File: config.mk
export PLATFORM = asap7
export DESIGN_NAME = ps2_scancode_rx
export DESIGN_NICKNAME = d
export VERILOG_FILES = /design/src/rtl/ps2_pkg.sv /design/src/rtl/ps2_event_fifo.sv /design/src/rtl/ps2_scancode_rx.sv
export SDC_FILE = /design/constraint.sdc
export NUM_CORES = 1
export LEC_CHECK = 0
export BUFFER_PORTS_ARGS = -buffer_cell BUFx2_ASAP7_75t_R
export CORE_UTILIZATION = 51
export CORNER = TC
export DETAILED_ROUTE_END_ITERATION = 10
export GPL_TIMING_DRIVEN = 0
export PLACE_DENSITY = 0.75
export SYNTH_ARGS = -nofsm -noshare
export SYNTH_HDL_FRONTEND = slang
export SYNTH_SLANG_ARGS = --single-unit
File: constraint.sdc
# times in ps, capacitances in fF
create_clock -name clk -period 418 [get_ports clk]
set_input_delay 83.6 -clock clk [delete_from_list [all_inputs] [get_ports clk]]
set_output_delay 83.6 -clock clk [all_outputs]
set_load 0.5 [all_outputs]
File: src/rtl/ps2_pkg.sv
// ps2_pkg -- shared definitions for the PS/2 scancode receiver.
//
// Contents:
//   ps2_state_e      frame FSM states (IDLE, DATA, PARITY, STOP)
//   PS2_EXT_PREFIX   0xE0, extended-key prefix byte
//   PS2_BRK_PREFIX   0xF0, break (key release) prefix byte
//   PS2_EVT_W        width of a queued key event {ext, brk, scancode[7:0]}
//   PS2_EXT_BIT      bit position of the ext flag inside an event
//   PS2_BRK_BIT      bit position of the brk flag inside an event
//   ps2_parity_ok()  odd-parity check over a data byte plus its parity bit
package ps2_pkg;

  typedef enum logic [1:0] {
    ST_IDLE   = 2'd0,
    ST_DATA   = 2'd1,
    ST_PARITY = 2'd2,
    ST_STOP   = 2'd3
  } ps2_state_e;

  localparam logic [7:0] PS2_EXT_PREFIX = 8'hE0;
  localparam logic [7:0] PS2_BRK_PREFIX = 8'hF0;

  localparam int PS2_EVT_W   = 10;
  localparam int PS2_EXT_BIT = 9;
  localparam int PS2_BRK_BIT = 8;

  // PS/2 uses odd parity: the data byte and the parity bit together carry
  // an odd number of ones.
  function automatic logic ps2_parity_ok(input logic [7:0] data_byte,
                                         input logic       parity_bit);
    return ^{data_byte, parity_bit};
  endfunction

endpackage

File: src/rtl/ps2_event_fifo.sv
// ps2_event_fifo -- synchronous first-word-fall-through FIFO for key events.
//
// Parameters:
//   DEPTH      number of entries, power of two, at least 2
//   WIDTH      entry width
// Ports:
//   clk        system clock
//   reset      asynchronous, active-high reset (empties the FIFO)
//   push       write request; ignored when full unless a pop happens too
//   push_data  word to write
//   pop_req    consumer accepts the head word this cycle
//   head_data  head word, forced to zero while empty
//   full       all DEPTH entries occupied
//   empty      no entries occupied
//   count      number of occupied entries (0..DEPTH)
module ps2_event_fifo #(
  parameter int DEPTH = 8,
  parameter int WIDTH = 10
) (
  input  logic                     clk,
  input  logic                     reset,
  input  logic                     push,
  input  logic [WIDTH-1:0]         push_data,
  input  logic                     pop_req,
  output logic [WIDTH-1:0]         head_data,
  output logic                     full,
  output logic                     empty,
  output logic [$clog2(DEPTH):0]   count
);

  localparam int            AW       = $clog2(DEPTH);
  localparam logic [AW:0]   FULL_CNT = DEPTH[AW:0];

  logic [WIDTH-1:0] mem_q [DEPTH];
  logic [AW-1:0]    wr_ptr_q;
  logic [AW-1:0]    rd_ptr_q;
  logic [AW:0]      count_q;
  logic             do_push;
  logic             do_pop;

  assign empty = (count_q == '0);
  assign full  = (count_q == FULL_CNT);
  assign count = count_q;

  // A pop frees a slot in the same cycle, so a push into a full FIFO is
  // still accepted when the head is being drained. An empty FIFO never pops,
  // so a same-cycle push lands and becomes visible on the next cycle.
  assign do_pop  = pop_req & ~empty;
  assign do_push = push & (~full | do_pop);

  // Pointers wrap naturally because DEPTH is a power of two.
  always_ff @(posedge clk or posedge reset) begin
    if (reset) begin
      wr_ptr_q <= '0;
      rd_ptr_q <= '0;
      count_q  <= '0;
    end else begin
      if (do_push) wr_ptr_q <= wr_ptr_q + AW'(1);
      if (do_pop)  rd_ptr_q <= rd_ptr_q + AW'(1);
      case ({do_push, do_pop})
        2'b10:   count_q <= count_q + (AW+1)'(1);
        2'b01:   count_q <= count_q - (AW+1)'(1);
        default: count_q <= count_q;
      endcase
    end
  end

  always_ff @(posedge clk) begin
    if (do_push) mem_q[wr_ptr_q] <= push_data;
  end

  assign head_data = empty ? '0 : mem_q[rd_ptr_q];

endmodule

File: src/rtl/ps2_scancode_rx.sv
// ps2_scancode_rx -- PS/2 keyboard receiver in the system clock domain.
//
// Synchronises and deglitches the keyboard clock/data lines, frames bytes
// (start, 8 data bits LSB-first, odd parity, stop), tracks the E0/F0
// prefixes and queues {ext, brk, scancode} events in a FWFT FIFO.
//
// Optional build macro:
//   PS2_TYPEMATIC_SUPPRESS_EN  drop keyboard auto-repeat makes (a make equal
//                              to the last held make is not queued)
//
// Ports:
//   clk              system clock
//   reset            asynchronous, active-high reset
//   PS2KeyboardClk   raw keyboard clock (asynchronous)
//   PS2KeyboardData  raw keyboard data (asynchronous)
//   code_valid       FIFO head holds an event
//   code_ready       consumer accepts the head this cycle
//   code_data        {ext, brk, scancode[7:0]} at the FIFO head
//   fifo_count       occupied FIFO entries
//   frame_err        one-cycle pulse on start/parity/stop/timeout error
//   overflow         one-cycle pulse when an event is dropped (FIFO full)
module ps2_scancode_rx
  import ps2_pkg::*;
#(
  parameter int FILTER_LEN     = 8,
  parameter int TIMEOUT_CYCLES = 5000,
  parameter int FIFO_DEPTH     = 8
) (
  input  logic                          clk,
  input  logic                          reset,
  input  logic                          PS2KeyboardClk,
  input  logic                          PS2KeyboardData,
  output logic                          code_valid,
  input  logic                          code_ready,
  output logic [PS2_EVT_W-1:0]          code_data,
  output logic [$clog2(FIFO_DEPTH):0]   fifo_count,
  output logic                          frame_err,
  output logic                          overflow
);

  localparam int         TO_W     = $clog2(TIMEOUT_CYCLES + 1);
  localparam logic [7:0] FILT_MAX = 8'(FILTER_LEN - 1);
  localparam logic [TO_W-1:0] TO_MAX = TO_W'(TIMEOUT_CYCLES - 1);

  logic [1:0] clk_sync_q;
  logic [1:0] dat_sync_q;
  logic       filt_clk_q;
  logic       filt_prev_q;
  logic [7:0] filt_cnt_q;
  logic       armed_q;
  logic [7:0] arm_cnt_q;
  logic       sample_p0;
  logic       sdata_p0;

  ps2_state_e      state_q;
  logic [2:0]      bit_cnt_q;
  logic [7:0]      shift_q;
  logic            parity_ok_q;
  logic [TO_W-1:0] to_cnt_q;
  logic            timeout;
  logic            stop_ok;
  logic            byte_good;
  logic            frm_err_c;

  logic                 ext_q;
  logic                 brk_q;
  logic                 is_prefix;
  logic                 repeat_c;
  logic                 vld_p1;
  logic [PS2_EVT_W-1:0] evt_p1;

  logic fifo_full;
  logic fifo_empty;

  // ---- stage p0: input conditioning ----
  // Both lines idle high, so the synchronisers and the filter preset to 1.
  always_ff @(posedge clk or posedge reset) begin
    if (reset) begin
      clk_sync_q <= 2'b11;
      dat_sync_q <= 2'b11;
    end else begin
      clk_sync_q <= {clk_sync_q[0], PS2KeyboardClk};
      dat_sync_q <= {dat_sync_q[0], PS2KeyboardData};
    end
  end

  // The filtered clock follows the synchronised clock only after FILTER_LEN
  // consecutive samples that all differ from the current filtered level.
  always_ff @(posedge clk or posedge reset) begin
    if (reset) begin
      filt_clk_q  <= 1'b1;
      filt_prev_q <= 1'b1;
      filt_cnt_q  <= '0;
    end else begin
      filt_prev_q <= filt_clk_q;
      if (clk_sync_q[1] == filt_clk_q) begin
        filt_cnt_q <= '0;
      end else if (filt_cnt_q == FILT_MAX) begin
        filt_clk_q <= clk_sync_q[1];
        filt_cnt_q <= '0;
      end else begin
        filt_cnt_q <= filt_cnt_q + 8'd1;
      end
    end
  end

  // After reset the receiver ignores edges until the clock line has been
  // seen idle high for a full filter window, so a reset in the middle of a
  // frame resynchronises on the next genuine start bit.
  always_ff @(posedge clk or posedge reset) begin
    if (reset) begin
      armed_q   <= 1'b0;
      arm_cnt_q <= '0;
    end else if (!armed_q) begin
      if (!clk_sync_q[1]) begin
        arm_cnt_q <= '0;
      end else if (arm_cnt_q == FILT_MAX) begin
        armed_q <= 1'b1;
      end else begin
        arm_cnt_q <= arm_cnt_q + 8'd1;
      end
    end
  end

  assign sample_p0 = armed_q & filt_prev_q & ~filt_clk_q;
  assign sdata_p0  = dat_sync_q[1];

  // ---- stage p0: frame FSM ----
  // A sample event in the same cycle as the timeout limit wins: the frame
  // is still alive.
  assign timeout = (state_q != ST_IDLE) && !sample_p0 && (to_cnt_q == TO_MAX);
  assign stop_ok = sdata_p0 & parity_ok_q;

  assign byte_good = sample_p0 && (state_q == ST_STOP) && stop_ok;
  assign frm_err_c = timeout
                   || (sample_p0 && (state_q == ST_IDLE) && sdata_p0)
                   || (sample_p0 && (state_q == ST_STOP) && !stop_ok);

  always_ff @(posedge clk or posedge reset) begin
    if (reset) begin
      state_q     <= ST_IDLE;
      bit_cnt_q   <= '0;
      parity_ok_q <= 1'b0;
      to_cnt_q    <= '0;
    end else begin
      if ((state_q == ST_IDLE) || sample_p0) to_cnt_q <= '0;
      else                                  to_cnt_q <= to_cnt_q + TO_W'(1);

      if (timeout) begin
        state_q <= ST_IDLE;
      end else if (sample_p0) begin
        case (state_q)
          ST_IDLE: begin
            if (!sdata_p0) begin
              state_q   <= ST_DATA;
              bit_cnt_q <= '0;
            end
          end
          ST_DATA: begin
            bit_cnt_q <= bit_cnt_q + 3'd1;
            if (bit_cnt_q == 3'd7) state_q <= ST_PARITY;
          end
          ST_PARITY: begin
            parity_ok_q <= ps2_parity_ok(shift_q, sdata_p0);
            state_q     <= ST_STOP;
          end
          default: state_q <= ST_IDLE;
        endcase
      end
    end
  end

  // Data bits arrive LSB-first; shifting right leaves bit 0 at the bottom.
  always_ff @(posedge clk) begin
    if (sample_p0 && (state_q == ST_DATA)) shift_q <= {sdata_p0, shift_q[7:1]};
  end

  // ---- stage p1: prefix decoder / event register ----
  assign is_prefix = (shift_q == PS2_EXT_PREFIX) || (shift_q == PS2_BRK_PREFIX);

`ifdef PS2_TYPEMATIC_SUPPRESS_EN
  logic       held_q;
  logic [8:0] last_make_q;

  assign repeat_c = !brk_q && held_q && (last_make_q == {ext_q, shift_q});

  always_ff @(posedge clk or posedge reset) begin
    if (reset) begin
      held_q <= 1'b0;
    end else if (byte_good && !is_prefix) begin
      if (!brk_q)                               held_q <= 1'b1;
      else if (last_make_q == {ext_q, shift_q}) held_q <= 1'b0;
    end
  end

  always_ff @(posedge clk) begin
    if (byte_good && !is_prefix && !brk_q) last_make_q <= {ext_q, shift_q};
  end
`else
  assign repeat_c = 1'b0;
`endif

  // Any frame error drops pending prefixes so they never attach to a later
  // unrelated byte.
  always_ff @(posedge clk or posedge reset) begin
    if (reset) begin
      ext_q  <= 1'b0;
      brk_q  <= 1'b0;
      vld_p1 <= 1'b0;
    end else begin
      vld_p1 <= 1'b0;
      if (frm_err_c) begin
        ext_q <= 1'b0;
        brk_q <= 1'b0;
      end else if (byte_good) begin
        if (shift_q == PS2_EXT_PREFIX) begin
          ext_q <= 1'b1;
        end else if (shift_q == PS2_BRK_PREFIX) begin
          brk_q <= 1'b1;
        end else begin
          ext_q  <= 1'b0;
          brk_q  <= 1'b0;
          vld_p1 <= !repeat_c;
        end
      end
    end
  end

  always_ff @(posedge clk) begin
    if (byte_good) begin
      evt_p1[PS2_EXT_BIT] <= ext_q;
      evt_p1[PS2_BRK_BIT] <= brk_q;
      evt_p1[7:0]         <= shift_q;
    end
  end

  // ---- stage p2: event FIFO ----
  ps2_event_fifo #(
    .DEPTH (FIFO_DEPTH),
    .WIDTH (PS2_EVT_W)
  ) u_fifo (
    .clk       (clk),
    .reset     (reset),
    .push      (vld_p1),
    .push_data (evt_p1),
    .pop_req   (code_ready),
    .head_data (code_data),
    .full      (fifo_full),
    .empty     (fifo_empty),
    .count     (fifo_count)
  );

  assign code_valid = ~fifo_empty;

  always_ff @(posedge clk or posedge reset) begin
    if (reset) begin
      frame_err <= 1'b0;
      overflow  <= 1'b0;
    end else begin
      frame_err <= frm_err_c;
      overflow  <= vld_p1 & fifo_full & ~(code_valid & code_ready);
    end
  end

endmodule
* Word level (Yosys, flattened, before mapping)
Memory sizes are Yosys's and may differ from the RTL's.
Index checks and enable logic that the tools add are counted.
** Storage, ports and cells
- Word-level logic and storage cells :: 123
- Output and inout port bits :: 17
- RAM bits :: 80
- Input port bits :: 5
- Register bits :: 75
- Memories kept :: 1
** Cells by class
- Bitwise gates (word level) :: 15
- Add/subtract/negate cells :: 8
- Equal/unequal tests :: 19
- Multiplexer cells :: 31
- Reduce and logical (&&, ||, !) cells :: 28
** Memory list
- u_fifo.mem_q :: words 8, width 10, rd ports 1, clocked after memory_dff 0, write ports 1, line ps2_event_fifo.sv:34 : logic [WIDTH-1:0] mem_q [DEPTH];
** Operator list (number)
- $mux 8 :: 4
- $mux 1 :: 17
- $add 8x1->8 const B :: 2
- $eq 8x3->1 const B :: 2
- $eq 8x8->1 const B :: 2
- $add 13x1->13 const B :: 1
- $eq 13x13->1 const B :: 1
- $mux 13 :: 1
- $mux 10 :: 1
- $reduce_bool 2->1 :: 5
- $add 3x1->3 const B :: 3
- $ne 3x3->1 const B :: 3
- $reduce_xor 9->1 :: 1
- $logic_and 1x1->1 :: 8
- $mux 2 :: 4
- $pmux 4 s2 :: 1
- $reduce_and 2->1 :: 4
- $and 1x1->1 :: 7
- $not 1->1 :: 7
- $eq 2x2->1 const B :: 3
- $ne 2x2->1 const B :: 3
- $pmux 2 s3 :: 1
- $pmux 3 s2 :: 1
- $reduce_and 3->1 :: 2
- 13 further kinds :: 17

* Logic depth before layout (Yosys ltp)
Gate-level depths: netlist of the first run.
- Depth in word-level cells :: 9
- Mapped depth :: 8
- Mapped depth without buffers :: 7

* Modules after synthesis
From an unflattened synthesis of the first run, not the netlist that was laid out.
** Second synthesis, totals
- Cells, all modules :: 836
- Area, all modules :: 109.948 um2
** By module, submodules not included
- ps2_event_fifo :: area each 66.047 um2, cells each 545, instances 1
- ps2_scancode_rx :: area each 43.900 um2, cells each 291, instances 1

* Worst setup path after synthesis of the first run
OpenSTA, ideal clock, no wires.
- Path type :: flip-flop to output port
- Start :: register u_fifo.rd_ptr_q[0]
- End :: output port code_data[1]
- Arrival time :: 223.9 ps
- Setup slack :: 110.5 ps
- Cell stages (with the launch flop) :: 7
- Cells stage by stage :: DFFASRHQNx1 > BUFx2 > BUFx2 > NAND2x1 > OA211x2 > OR3x1 > AND3x1
** On the way
- Cells in the longest elaborated chain, start to end :: 2
** Ends and longest elaborated chain
- from (decl) :: line ps2_event_fifo.sv:36 : logic [AW-1:0] rd_ptr_q;
- from (signal assigned) :: line ps2_event_fifo.sv:59 : if (do_pop) rd_ptr_q <= rd_ptr_q + AW'(1);
- $mem_v2 8x10
- $mux 10 :: line ps2_event_fifo.sv:72 : assign head_data = empty ? '0 : mem_q[rd_ptr_q];
- to (decl) :: line ps2_scancode_rx.sv:35 : output logic [PS2_EVT_W-1:0] code_data,
No other way between the ends.

* Final worst setup path of the first run
- Start :: register u_fifo.rd_ptr_q[0]
- End :: output port code_data[2]
The elaborated chain is that of the path after synthesis.

==> qor.txt, run 1 <==
vias -> 6815
# diodes -> 0
count of state elements after synthesis -> 155
Routed M2 length -> 756 um
Post-Route WL -> 1.80 mm
crit path launch type -> flop
Distinct cells, synth -> 32
r2r worst-path depth -> 5
gate count of the mapped netlist -> 782
clk sinks -> 155
initial drt markers -> 102
Die Area -> 273 um^2
final period utilization -> 97.5%
Crit Path Class -> reg2out
Clock transition at path regs -> 16 ps
placed insts -> 966
fmax -> 2450 MHz
root buf cell -> BUFx4
most frequent cells in the layout -> NAND2x1, DFFHQNx1, INVx1
Mean Syn Cell Area -> 0.138 um^2
Starting Density -> 52.0%
post-synthesis compound-gate area fraction -> 18.7%
XOR/XNOR Fraction of Synth Area -> 3.13%
flip-flop and latch area -> 50.2 um^2
CP endpoint kind -> output port
area of the multi-input gates -> 50.4 um^2
Tmin final -> 408 ps
total track usage -> 8.13%
M4 WL -> 123 um
Area Growth Syn to Fin -> 12.5%
top_reg_cell synth -> DFFHQNx1
number of nets with antenna violations after routing -> 0
area share of fa/ha/maj cells after synthesis -> 0.190%
Die W -> 16.5 um
largest net degree at the start of global routing -> 31
1st-pass router iterations -> 3
Critical Path AT -> 324 ps
clock skew after layout -> 6.76 ps
worst path required time -> 334 ps
M3 wire length -> 891 um
fin. max-slew vios -> 0
Post-synth ARST share -> 36.8%
launching point of the worst reg2reg path -> to_cnt_q[3]
gr ovfl total -> 0
final instance area -> 121 um^2
sequential area share after synthesis -> 46.6%
placed instance area -> 115 um^2
simple-gate share of the synthesized area -> 24.7%
RSZ-0062 raised after global routing -> false
Worst Max-Slew Pin Slew -> 130 ps
DR WL/cell -> 1.79 um
most common cell after layout, fill and taps aside -> NAND2x1
Hold Crit Endpoint -> dat_sync_q[0]
hold path start -> PS2KeyboardData
Worst R2R Setup Slack -> 107 ps
Non-Filler Instances -> 1001
endpoints failing setup -> 0
Max VDD drop -> 0.00376 V
critical path fanouts, max -> 10
worst min path class -> in2reg
Inserted Clock Buffers -> 17
Max-Slew Margin vs Limit -> 59.4%
DRC Markers -> 0
main combinational cell family by area after synthesis -> simple AND/OR/NAND/NOR gates
Worst-Skew Late Latency -> 85 ps
leakage power -> 109 nW
Via density -> 6.81
hold path depth -> 2
vias in the first global route -> 6144
# IOs -> 22
H-tree Lvls -> 4
max-cap violation count -> 0
first-pass GRT wire length -> 2.94 mm
CTS tree -> done
core area -> 207 um^2
die height -> 16.5 um
Post-Syn Area -> 108 um^2
share of layout cells above drive strength 1 -> 34.2%
reg2reg end -> to_cnt_q[11]
TNS Setup -> 0 ps
Placer Congestion -> 0.564
fillers -> 1052
warnings from Yosys -> 1
# rows -> 53
Hold Vio Cnt, Final -> 0
P per Cell Area -> 10400 nW/um^2
DP HPWL -> 1.32 mm
Max Buffers Root-to-Sink -> 2
status -> completed
final net count -> 888
port bufs -> 21
worst max-delay path: stages, from the launching register on:
cell	delay, ps
DFFASRHQNx1	65
BUFx6f	29
BUFx2	31
OA211x2	38
OR3x1	35
AND3x1	21
BUFx2	18
cells by family (layout without fill, tap and decap cells):
group | Yosys count | after routing
simple gates | 298 | 298
other cells | 1 | 57
compound gates | 180 | 180
buf+inv | 126 | 183
xor+xnor | 21 | 21
fa+ha+maj | 1 | 1
flops | 155 | 155
stage by stage:
stage                     power (mW)  worst slack [ps]  utilization [%]  hold slack [ps]
after floorplan                0.755               107                -             46.6
after CTS                       1.26              3.30             58.4             15.5
after detailed placement       0.840              65.8             55.6             49.5
after global placement         0.837              28.3             55.4             46.9
final                           1.26              10.4             58.5             17.4
after global routing            1.30            0.0376             58.5             12.4
per-layer routing:
metal	track usage [%]	vias to the layer above	share of wire, %
M1	-	2735	-
M2	19.8	3755	42
M3	16.0	301	50
M4	2.13	24	6.8
M5	1.78	0	1.3
M6	0	0	0
M7	0	-	0
area by class of cell:
class	instances	share of cell area, %
clock buffer	25	4.08
tie	57	2.06
inverter	74	2.70
tap	106	2.55
buffer	52	3.41
timing repair buffer	25	1.72
clock inverter	7	0.481
sequential	155	41.4
multi-input combinational	500	41.6
power breakdown:
| part | switching, mW | internal (mW) | total, mW |
|---|---|---|---|
| sequential | 0.0259 | 0.416 | 0.442 |
| combinational | 0.187 | 0.210 | 0.397 |
| clock | 0.171 | 0.251 | 0.422 |
sequential cells by signal, summed over array words and instances, names as in the netlist, 3 cells and up:
signal	flops
bit_cnt_q	3
u_fifo.count	4
to_cnt_q	13
shift_q	8
arm_cnt_q	8
filt_cnt_q	8
u_fifo.mem_q	80
u_fifo.wr_ptr_q	3
evt_p1	10
u_fifo.rd_ptr_q	3
worst max path at each step:
| stage | from | end | slack (ps) | depth (start not counted) |
|---|---|---|---|---|
| after floorplan | reset | clk_sync_q[0] | 107 | 1 |
| after global placement | reset | filt_clk_q | 28 | 2 |
| after detailed placement | u_fifo.rd_ptr_q[0] | code_data[2] | 66 | 7 |
| after CTS | u_fifo.rd_ptr_q[0] | code_data[2] | 3 | 7 |
| after global routing | u_fifo.rd_ptr_q[0] | code_data[4] | 0.04 | 7 |
| final | u_fifo.rd_ptr_q[0] | code_data[2] | 10 | 6 |
cell usage after synthesis (3+ instances only):
master	instances	area share, %
DFFHQNx1	98	27
XNOR2x2	15	2.2
XOR2x2	6	0.89
OR3x1	47	3.8
OR2x2	11	0.89
AO21x1	8	0.65
DFFASRHQNx1	57	20
INVx1	73	3.0
AND3x1	35	2.8
BUFx3	5	0.41
OA21x2	49	4.6
OAI21x1	17	1.8
NOR2x1	7	0.57
AND2x2	69	5.6
OR5x1	4	0.43
AOI21x1	58	6.3
NAND2x1	103	8.4
OA211x2	43	4.7
AO22x1	3	0.37
AND4x1	11	1.0
BUFx2	47	3.2
OR4x1	6	0.57
what timing repair did:
item / 4_1_cts / 5_1_grt
pin swaps: 0 / 0
resized for setup: 10 / 1
hold buffers: 2 / 0
hold endpoints to repair: 2 / 0
setup buffers: 0 / 1
endpoints found under the setup margin: 10 / 9
No activity file was read; power rests on OpenSTA's default activity.
==> run 2: changes to the inputs <==
--- a/config.mk
+++ b/config.mk
@@ -6,6 +6,7 @@
 export NUM_CORES = 1
 export LEC_CHECK = 0
 export BUFFER_PORTS_ARGS = -buffer_cell BUFx2_ASAP7_75t_R
+export CORE_ASPECT_RATIO = 1.5
 export CORE_UTILIZATION = 51
 export CORNER = TC
 export DETAILED_ROUTE_END_ITERATION = 10
==> constraint.sdc (replaced) <==
# times in ps, capacitances in fF
create_clock -name clk -period 418 [get_ports clk]
set_input_delay 41.8 -clock clk [delete_from_list [all_inputs] [get_ports clk]]
set_output_delay 41.8 -clock clk [all_outputs]
set_load 0.5 [all_outputs]
==> qor.txt, run 2 (synthesis results as in run 1) <==
Post-Route WL -> 1.91 mm
CP peak stage delay -> 59 ps
vias in the first global route -> 6427
Max-Slew Margin vs Limit -> 66.6%
Crit Path Class -> reg2out
port bufs -> 21
Via density -> 6.59
Hold Vio Cnt, Final -> 0
cell internal pwr -> 0.887 mW
Worst-Skew Late Latency -> 86 ps
DP HPWL -> 1.42 mm
1st-pass router iterations -> 4
gr ovfl total -> 0
# rows -> 65
Inserted Clock Buffers -> 17
number of nets with antenna violations after routing -> 0
max FFs per register -> 80
combinational power share -> 30.4%
Worst Path Buf+Inv -> 3
final net count -> 895
P per Cell Area -> 10500 nW/um^2
share of layout cells above drive strength 1 -> 34.7%
critical path fanouts, max -> 10
largest net degree at the start of global routing -> 22
status -> completed
clock skew after layout -> 7.67 ps
Crit path max-delay family -> buffers and inverters
# diodes -> 0
total track usage -> 8.86%
Tot Pwr -> 1.31 mW
RSZ-0062 raised after global routing -> false
Placer Congestion -> 0.557
Net Sw Frac -> 32.1%
Max VDD drop -> 0.00397 V
Most flops, register -> u_fifo.mem_q
final period utilization -> 96.1%
most common cell after layout, fill and taps aside -> NAND2x1
first-pass GRT wire length -> 3.10 mm
core area -> 208 um^2
Tmin final -> 402 ps
Sequential Power Share -> 33.8%
Die Area -> 274 um^2
CTS tree -> done
worst min path class -> in2reg
TNS Setup -> 0 ps
initial drt markers -> 149
endpoints failing setup -> 0
root buf cell -> BUFx4
Largest regs -> u_fifo.mem_q (80), to_cnt_q (13), evt_p1 (10)
Clock transition at path regs -> 19 ps
vias -> 6799
CP endpoint kind -> output port
Clk pwr share -> 35.9%
Worst Max-Slew Pin Slew -> 107 ps
DR WL/cell -> 1.85 um
Starting Density -> 51.9%
sw power -> 0.418 mW
most frequent cells in the layout -> NAND2x1, DFFHQNx1, BUFx2
Max Buffers Root-to-Sink -> 2
fin. max-slew vios -> 0
clk sinks -> 155
CP Cell Sequence -> BUFx2 > BUFx3 > NAND2x1 > OA211x2 > OR3x1 > AND3x1 > BUFx2
crit path launch type -> flop
worst path required time -> 376 ps
leakage power -> 110 nW
Area Growth Syn to Fin -> 15.0%
fmax -> 2490 MHz
r2r worst-path depth -> 5
DRC Markers -> 0
Critical Path AT -> 360 ps
Slowest cell on crit path -> DFFASRHQNx1
H-tree Lvls -> 4
Stages on worst setup path -> 7
max-cap violation count -> 0
Die W -> 13.9 um
# IOs -> 22
hold path depth -> 4
die height -> 19.8 um
most frequent CP cell -> BUFx2
run 2: metrics by stage:
step | area [um^2] | setup WS, ps | hold slack [ps] | utilization, % | cells
floorplan | 110 | 126 | 31.4 | - | 838
global placement | 115 | 72.9 | 46.6 | 55.6 | 989
detailed placement | 116 | 98.8 | 47.3 | 55.9 | 991
CTS | 124 | 5.16 | 5.89 | 59.7 | 1032
global route | 124 | 4.14 | 1.76 | 59.7 | 1032
finish | 124 | 16.4 | 7.23 | 59.7 | 1032
run 2: path summary, 6_finish.rpt:
check                                endpoint  slack, ps               start
worst max-delay path             code_data[5]         16  u_fifo.rd_ptr_q[0]
worst min-delay path            clk_sync_q[0]          7      PS2KeyboardClk
worst max register to register   to_cnt_q[11]        108         to_cnt_q[0]
worst min register to register  dat_sync_q[1]         48       dat_sync_q[0]
max in group asynchronous          filt_clk_q        303               reset
min in group asynchronous         to_cnt_q[3]          9               reset
run 2: final cells by class:
| type | count | area (um^2) |
|---|---|---|
| plain buffers | 52 | 3.89 |
| multi-input cells | 500 | 50.4 |
| clock inverters | 11 | 2.33 |
| inverters | 74 | 3.27 |
| clock buffers | 21 | 4.88 |
| flip-flops and latches | 155 | 50.2 |
| well taps | 130 | 3.79 |
| tie cells | 57 | 2.49 |
| fillers | 1092 | 83.7 |
| repair buffers | 32 | 2.68 |
run 2: worst min-delay path, cell delays in order:
cell,delay [ps]
BUFx2,15
BUFx2,17
BUFx2,17
BUFx2,17
run 2: power by group through the flow:
stage | clock [mW] | sequential [mW] | combinational [mW]
2_1_floorplan | 0 | 0.450 | 0.306
3_3_place_gp | 0 | 0.453 | 0.392
3_5_place_dp | 0 | 0.453 | 0.395
4_1_cts | 0.471 | 0.441 | 0.397
5_1_grt | 0.485 | 0.442 | 0.414
6_report | 0.468 | 0.441 | 0.396
run 2: per-layer routing:
metal | routed length (um) | global-route usage (%)
M2 | 661 | 16.9
M3 | 1060 | 20.3
M4 | 99 | 2.09
M5 | 87 | 3.59
M6 | 0 | 0
M7 | 0 | 0
run 2: timing repair:
| action | 4_1_cts | 5_1_grt |
|---|---|---|
| hold buffers | 9 | 0 |
| resized for setup | 0 | 2 |
| endpoints found under the setup margin | 0 | 4 |
| setup buffers | 0 | 0 |
| hold endpoints to repair | 22 | 0 |
==> run 3: changes to the inputs <==
--- a/config.mk
+++ b/config.mk
@@ -6,7 +6,7 @@
 export NUM_CORES = 1
 export LEC_CHECK = 0
 export BUFFER_PORTS_ARGS = -buffer_cell BUFx2_ASAP7_75t_R
-export CORE_ASPECT_RATIO = 1.5
+export CORE_ASPECT_RATIO = 1.2
 export CORE_UTILIZATION = 51
 export CORNER = TC
 export DETAILED_ROUTE_END_ITERATION = 10
==> qor.txt, run 3 (synthesis results as in run 1) <==
Worst Path Buf+Inv -> 3
RSZ-0062 raised after global routing -> false
Hold Crit Endpoint -> dat_sync_q[0]
DRC Markers -> 0
r2r worst-path depth -> 5
Sequential Power Share -> 33.7%
area of the multi-input gates -> 50.4 um^2
max FFs per register -> 80
# rows -> 58
Worst Max-Slew Pin Slew -> 136 ps
Inserted Clock Buffers -> 17
final net count -> 894
DP HPWL -> 1.31 mm
Placer Congestion -> 0.561
root buf cell -> BUFx4
number of nets with antenna violations after routing -> 0
Clock transition at path regs -> 17 ps
vias -> 6825
Hold Vio Cnt, Final -> 0
Area Growth Syn to Fin -> 13.7%
fillers -> 1067
CP endpoint kind -> output port
vias in the first global route -> 6253
Max Buffers Root-to-Sink -> 2
Non-Filler Instances -> 1017
Stages on worst setup path -> 7
Max VDD drop -> 0.00434 V
Slowest cell on crit path -> DFFASRHQNx1
P per Cell Area -> 10700 nW/um^2
Largest regs -> u_fifo.mem_q (80), to_cnt_q (13), evt_p1 (10)
crit path launch type -> flop
critical path fanouts, max -> 10
hold path start -> PS2KeyboardData
hold path depth -> 4
Core Util, Final -> 59.1%
1st-pass router iterations -> 4
Post-CTS Setup Repair Bufs -> 0
final instance area -> 122 um^2
Crit Path Class -> reg2out
placed instance area -> 115 um^2
most frequent CP cell -> BUFx2
clock skew after layout -> 5.83 ps
worst min path class -> in2reg
M4 WL -> 113 um
reg2reg end -> to_cnt_q[11]
CP peak stage delay -> 59 ps
post-place setup slack -> 104 ps
Worst-Skew Late Latency -> 85 ps
fin. max-slew vios -> 0
Worst R2R Setup Slack -> 107 ps
sw power -> 0.388 mW
Clk pwr share -> 36.4%
placed insts -> 976
core area -> 207 um^2
worst path required time -> 376 ps
# IOs -> 22
gr ovfl total -> 0
endpoints failing setup -> 0
Max-Slew Margin vs Limit -> 57.5%
Most flops, register -> u_fifo.mem_q
combinational power share -> 30.0%
launching point of the worst reg2reg path -> to_cnt_q[3]
# diodes -> 0
Critical Path AT -> 362 ps
initial drt markers -> 79
CTS tree -> done
most frequent cells in the layout -> NAND2x1, DFFHQNx1, BUFx2
TNS Setup -> 0 ps
die height -> 17.9 um
DR WL/cell -> 1.81 um
Tmin final -> 404 ps
final period utilization -> 96.7%
first-pass GRT wire length -> 3.00 mm
total track usage -> 8.53%
leakage power -> 110 nW
Hold Slack -> 8.53 ps
final worst setup slack -> 14.0 ps
CP Cell Sequence -> BUFx2 > BUFx2 > NAND2x1 > OA211x2 > OR3x1 > AND3x1 > BUFx2
Crit path max-delay family -> buffers and inverters
port bufs -> 21
Net Sw Frac -> 29.6%
cell internal pwr -> 0.924 mW
clk sinks -> 155
Tot Pwr -> 1.31 mW
fmax -> 2480 MHz
largest net degree at the start of global routing -> 31
M3 wire length -> 972 um
most common cell after layout, fill and taps aside -> NAND2x1
Via density -> 6.71
max-cap violation count -> 0
flip-flop and latch area -> 50.2 um^2
Routed M2 length -> 715 um
H-tree Lvls -> 4
Die W -> 15.3 um
Post-Route WL -> 1.84 mm
Starting Density -> 52.0%
status -> completed
share of layout cells above drive strength 1 -> 34.5%
Die Area -> 274 um^2
run 3: power by group through the flow:
stage	Sequential, mW	Clock [mW]	Combinational, mW
4_1_cts	0.442	0.481	0.393
3_3_place_gp	0.453	0	0.389
6_report	0.442	0.477	0.393
5_1_grt	0.443	0.494	0.410
2_1_floorplan	0.450	0	0.306
3_5_place_dp	0.453	0	0.390
run 3: worst max path at each step:
stage | start | end | slack [ps]
floorplan | to_cnt_q[3] | to_cnt_q[11] | 126
global placement | reset | filt_clk_q | 72
detailed placement | u_fifo.rd_ptr_q[0] | code_data[7] | 104
CTS | u_fifo.rd_ptr_q[0] | code_data[7] | 12
global route | u_fifo.rd_ptr_q[0] | code_data[7] | 2
finish | u_fifo.rd_ptr_q[0] | code_data[7] | 14
run 3: worst min-delay path, cell delays in order:
cell   delay [ps]
BUFx2          15
BUFx2          17
BUFx2          17
BUFx2          17
run 3: what timing repair did:
action / in CTS / in global routing
hold endpoints to repair: 30 / 0
setup endpoints to repair: 0 / 1
hold buffers: 9 / 0
gates resized for setup: 0 / 1
run 3: layer usage:
| metal | share of wire [%] | vias up | GRT usage [%] |
|---|---|---|---|
| M1 | - | 2747 | - |
| M4 | 6.2 | 34 | 1.89 |
| M7 | 0 | - | 0 |
| M2 | 39 | 3814 | 19.2 |
| M6 | 0 | 0 | 0 |
| M5 | 1.9 | 0 | 2.20 |
| M3 | 53 | 230 | 18.2 |
run 3: final cells by class:
cell class	instances	area share [%]
Multi-Input combinational cell	500	41.1
Sequential cell	155	41.0
Clock buffer	26	4.87
Buffer	52	3.17
Tap cell	116	2.76
Inverter	74	2.67
Timing Repair Buffer	31	2.05
Tie cell	57	2.04
Clock inverter	6	0.333
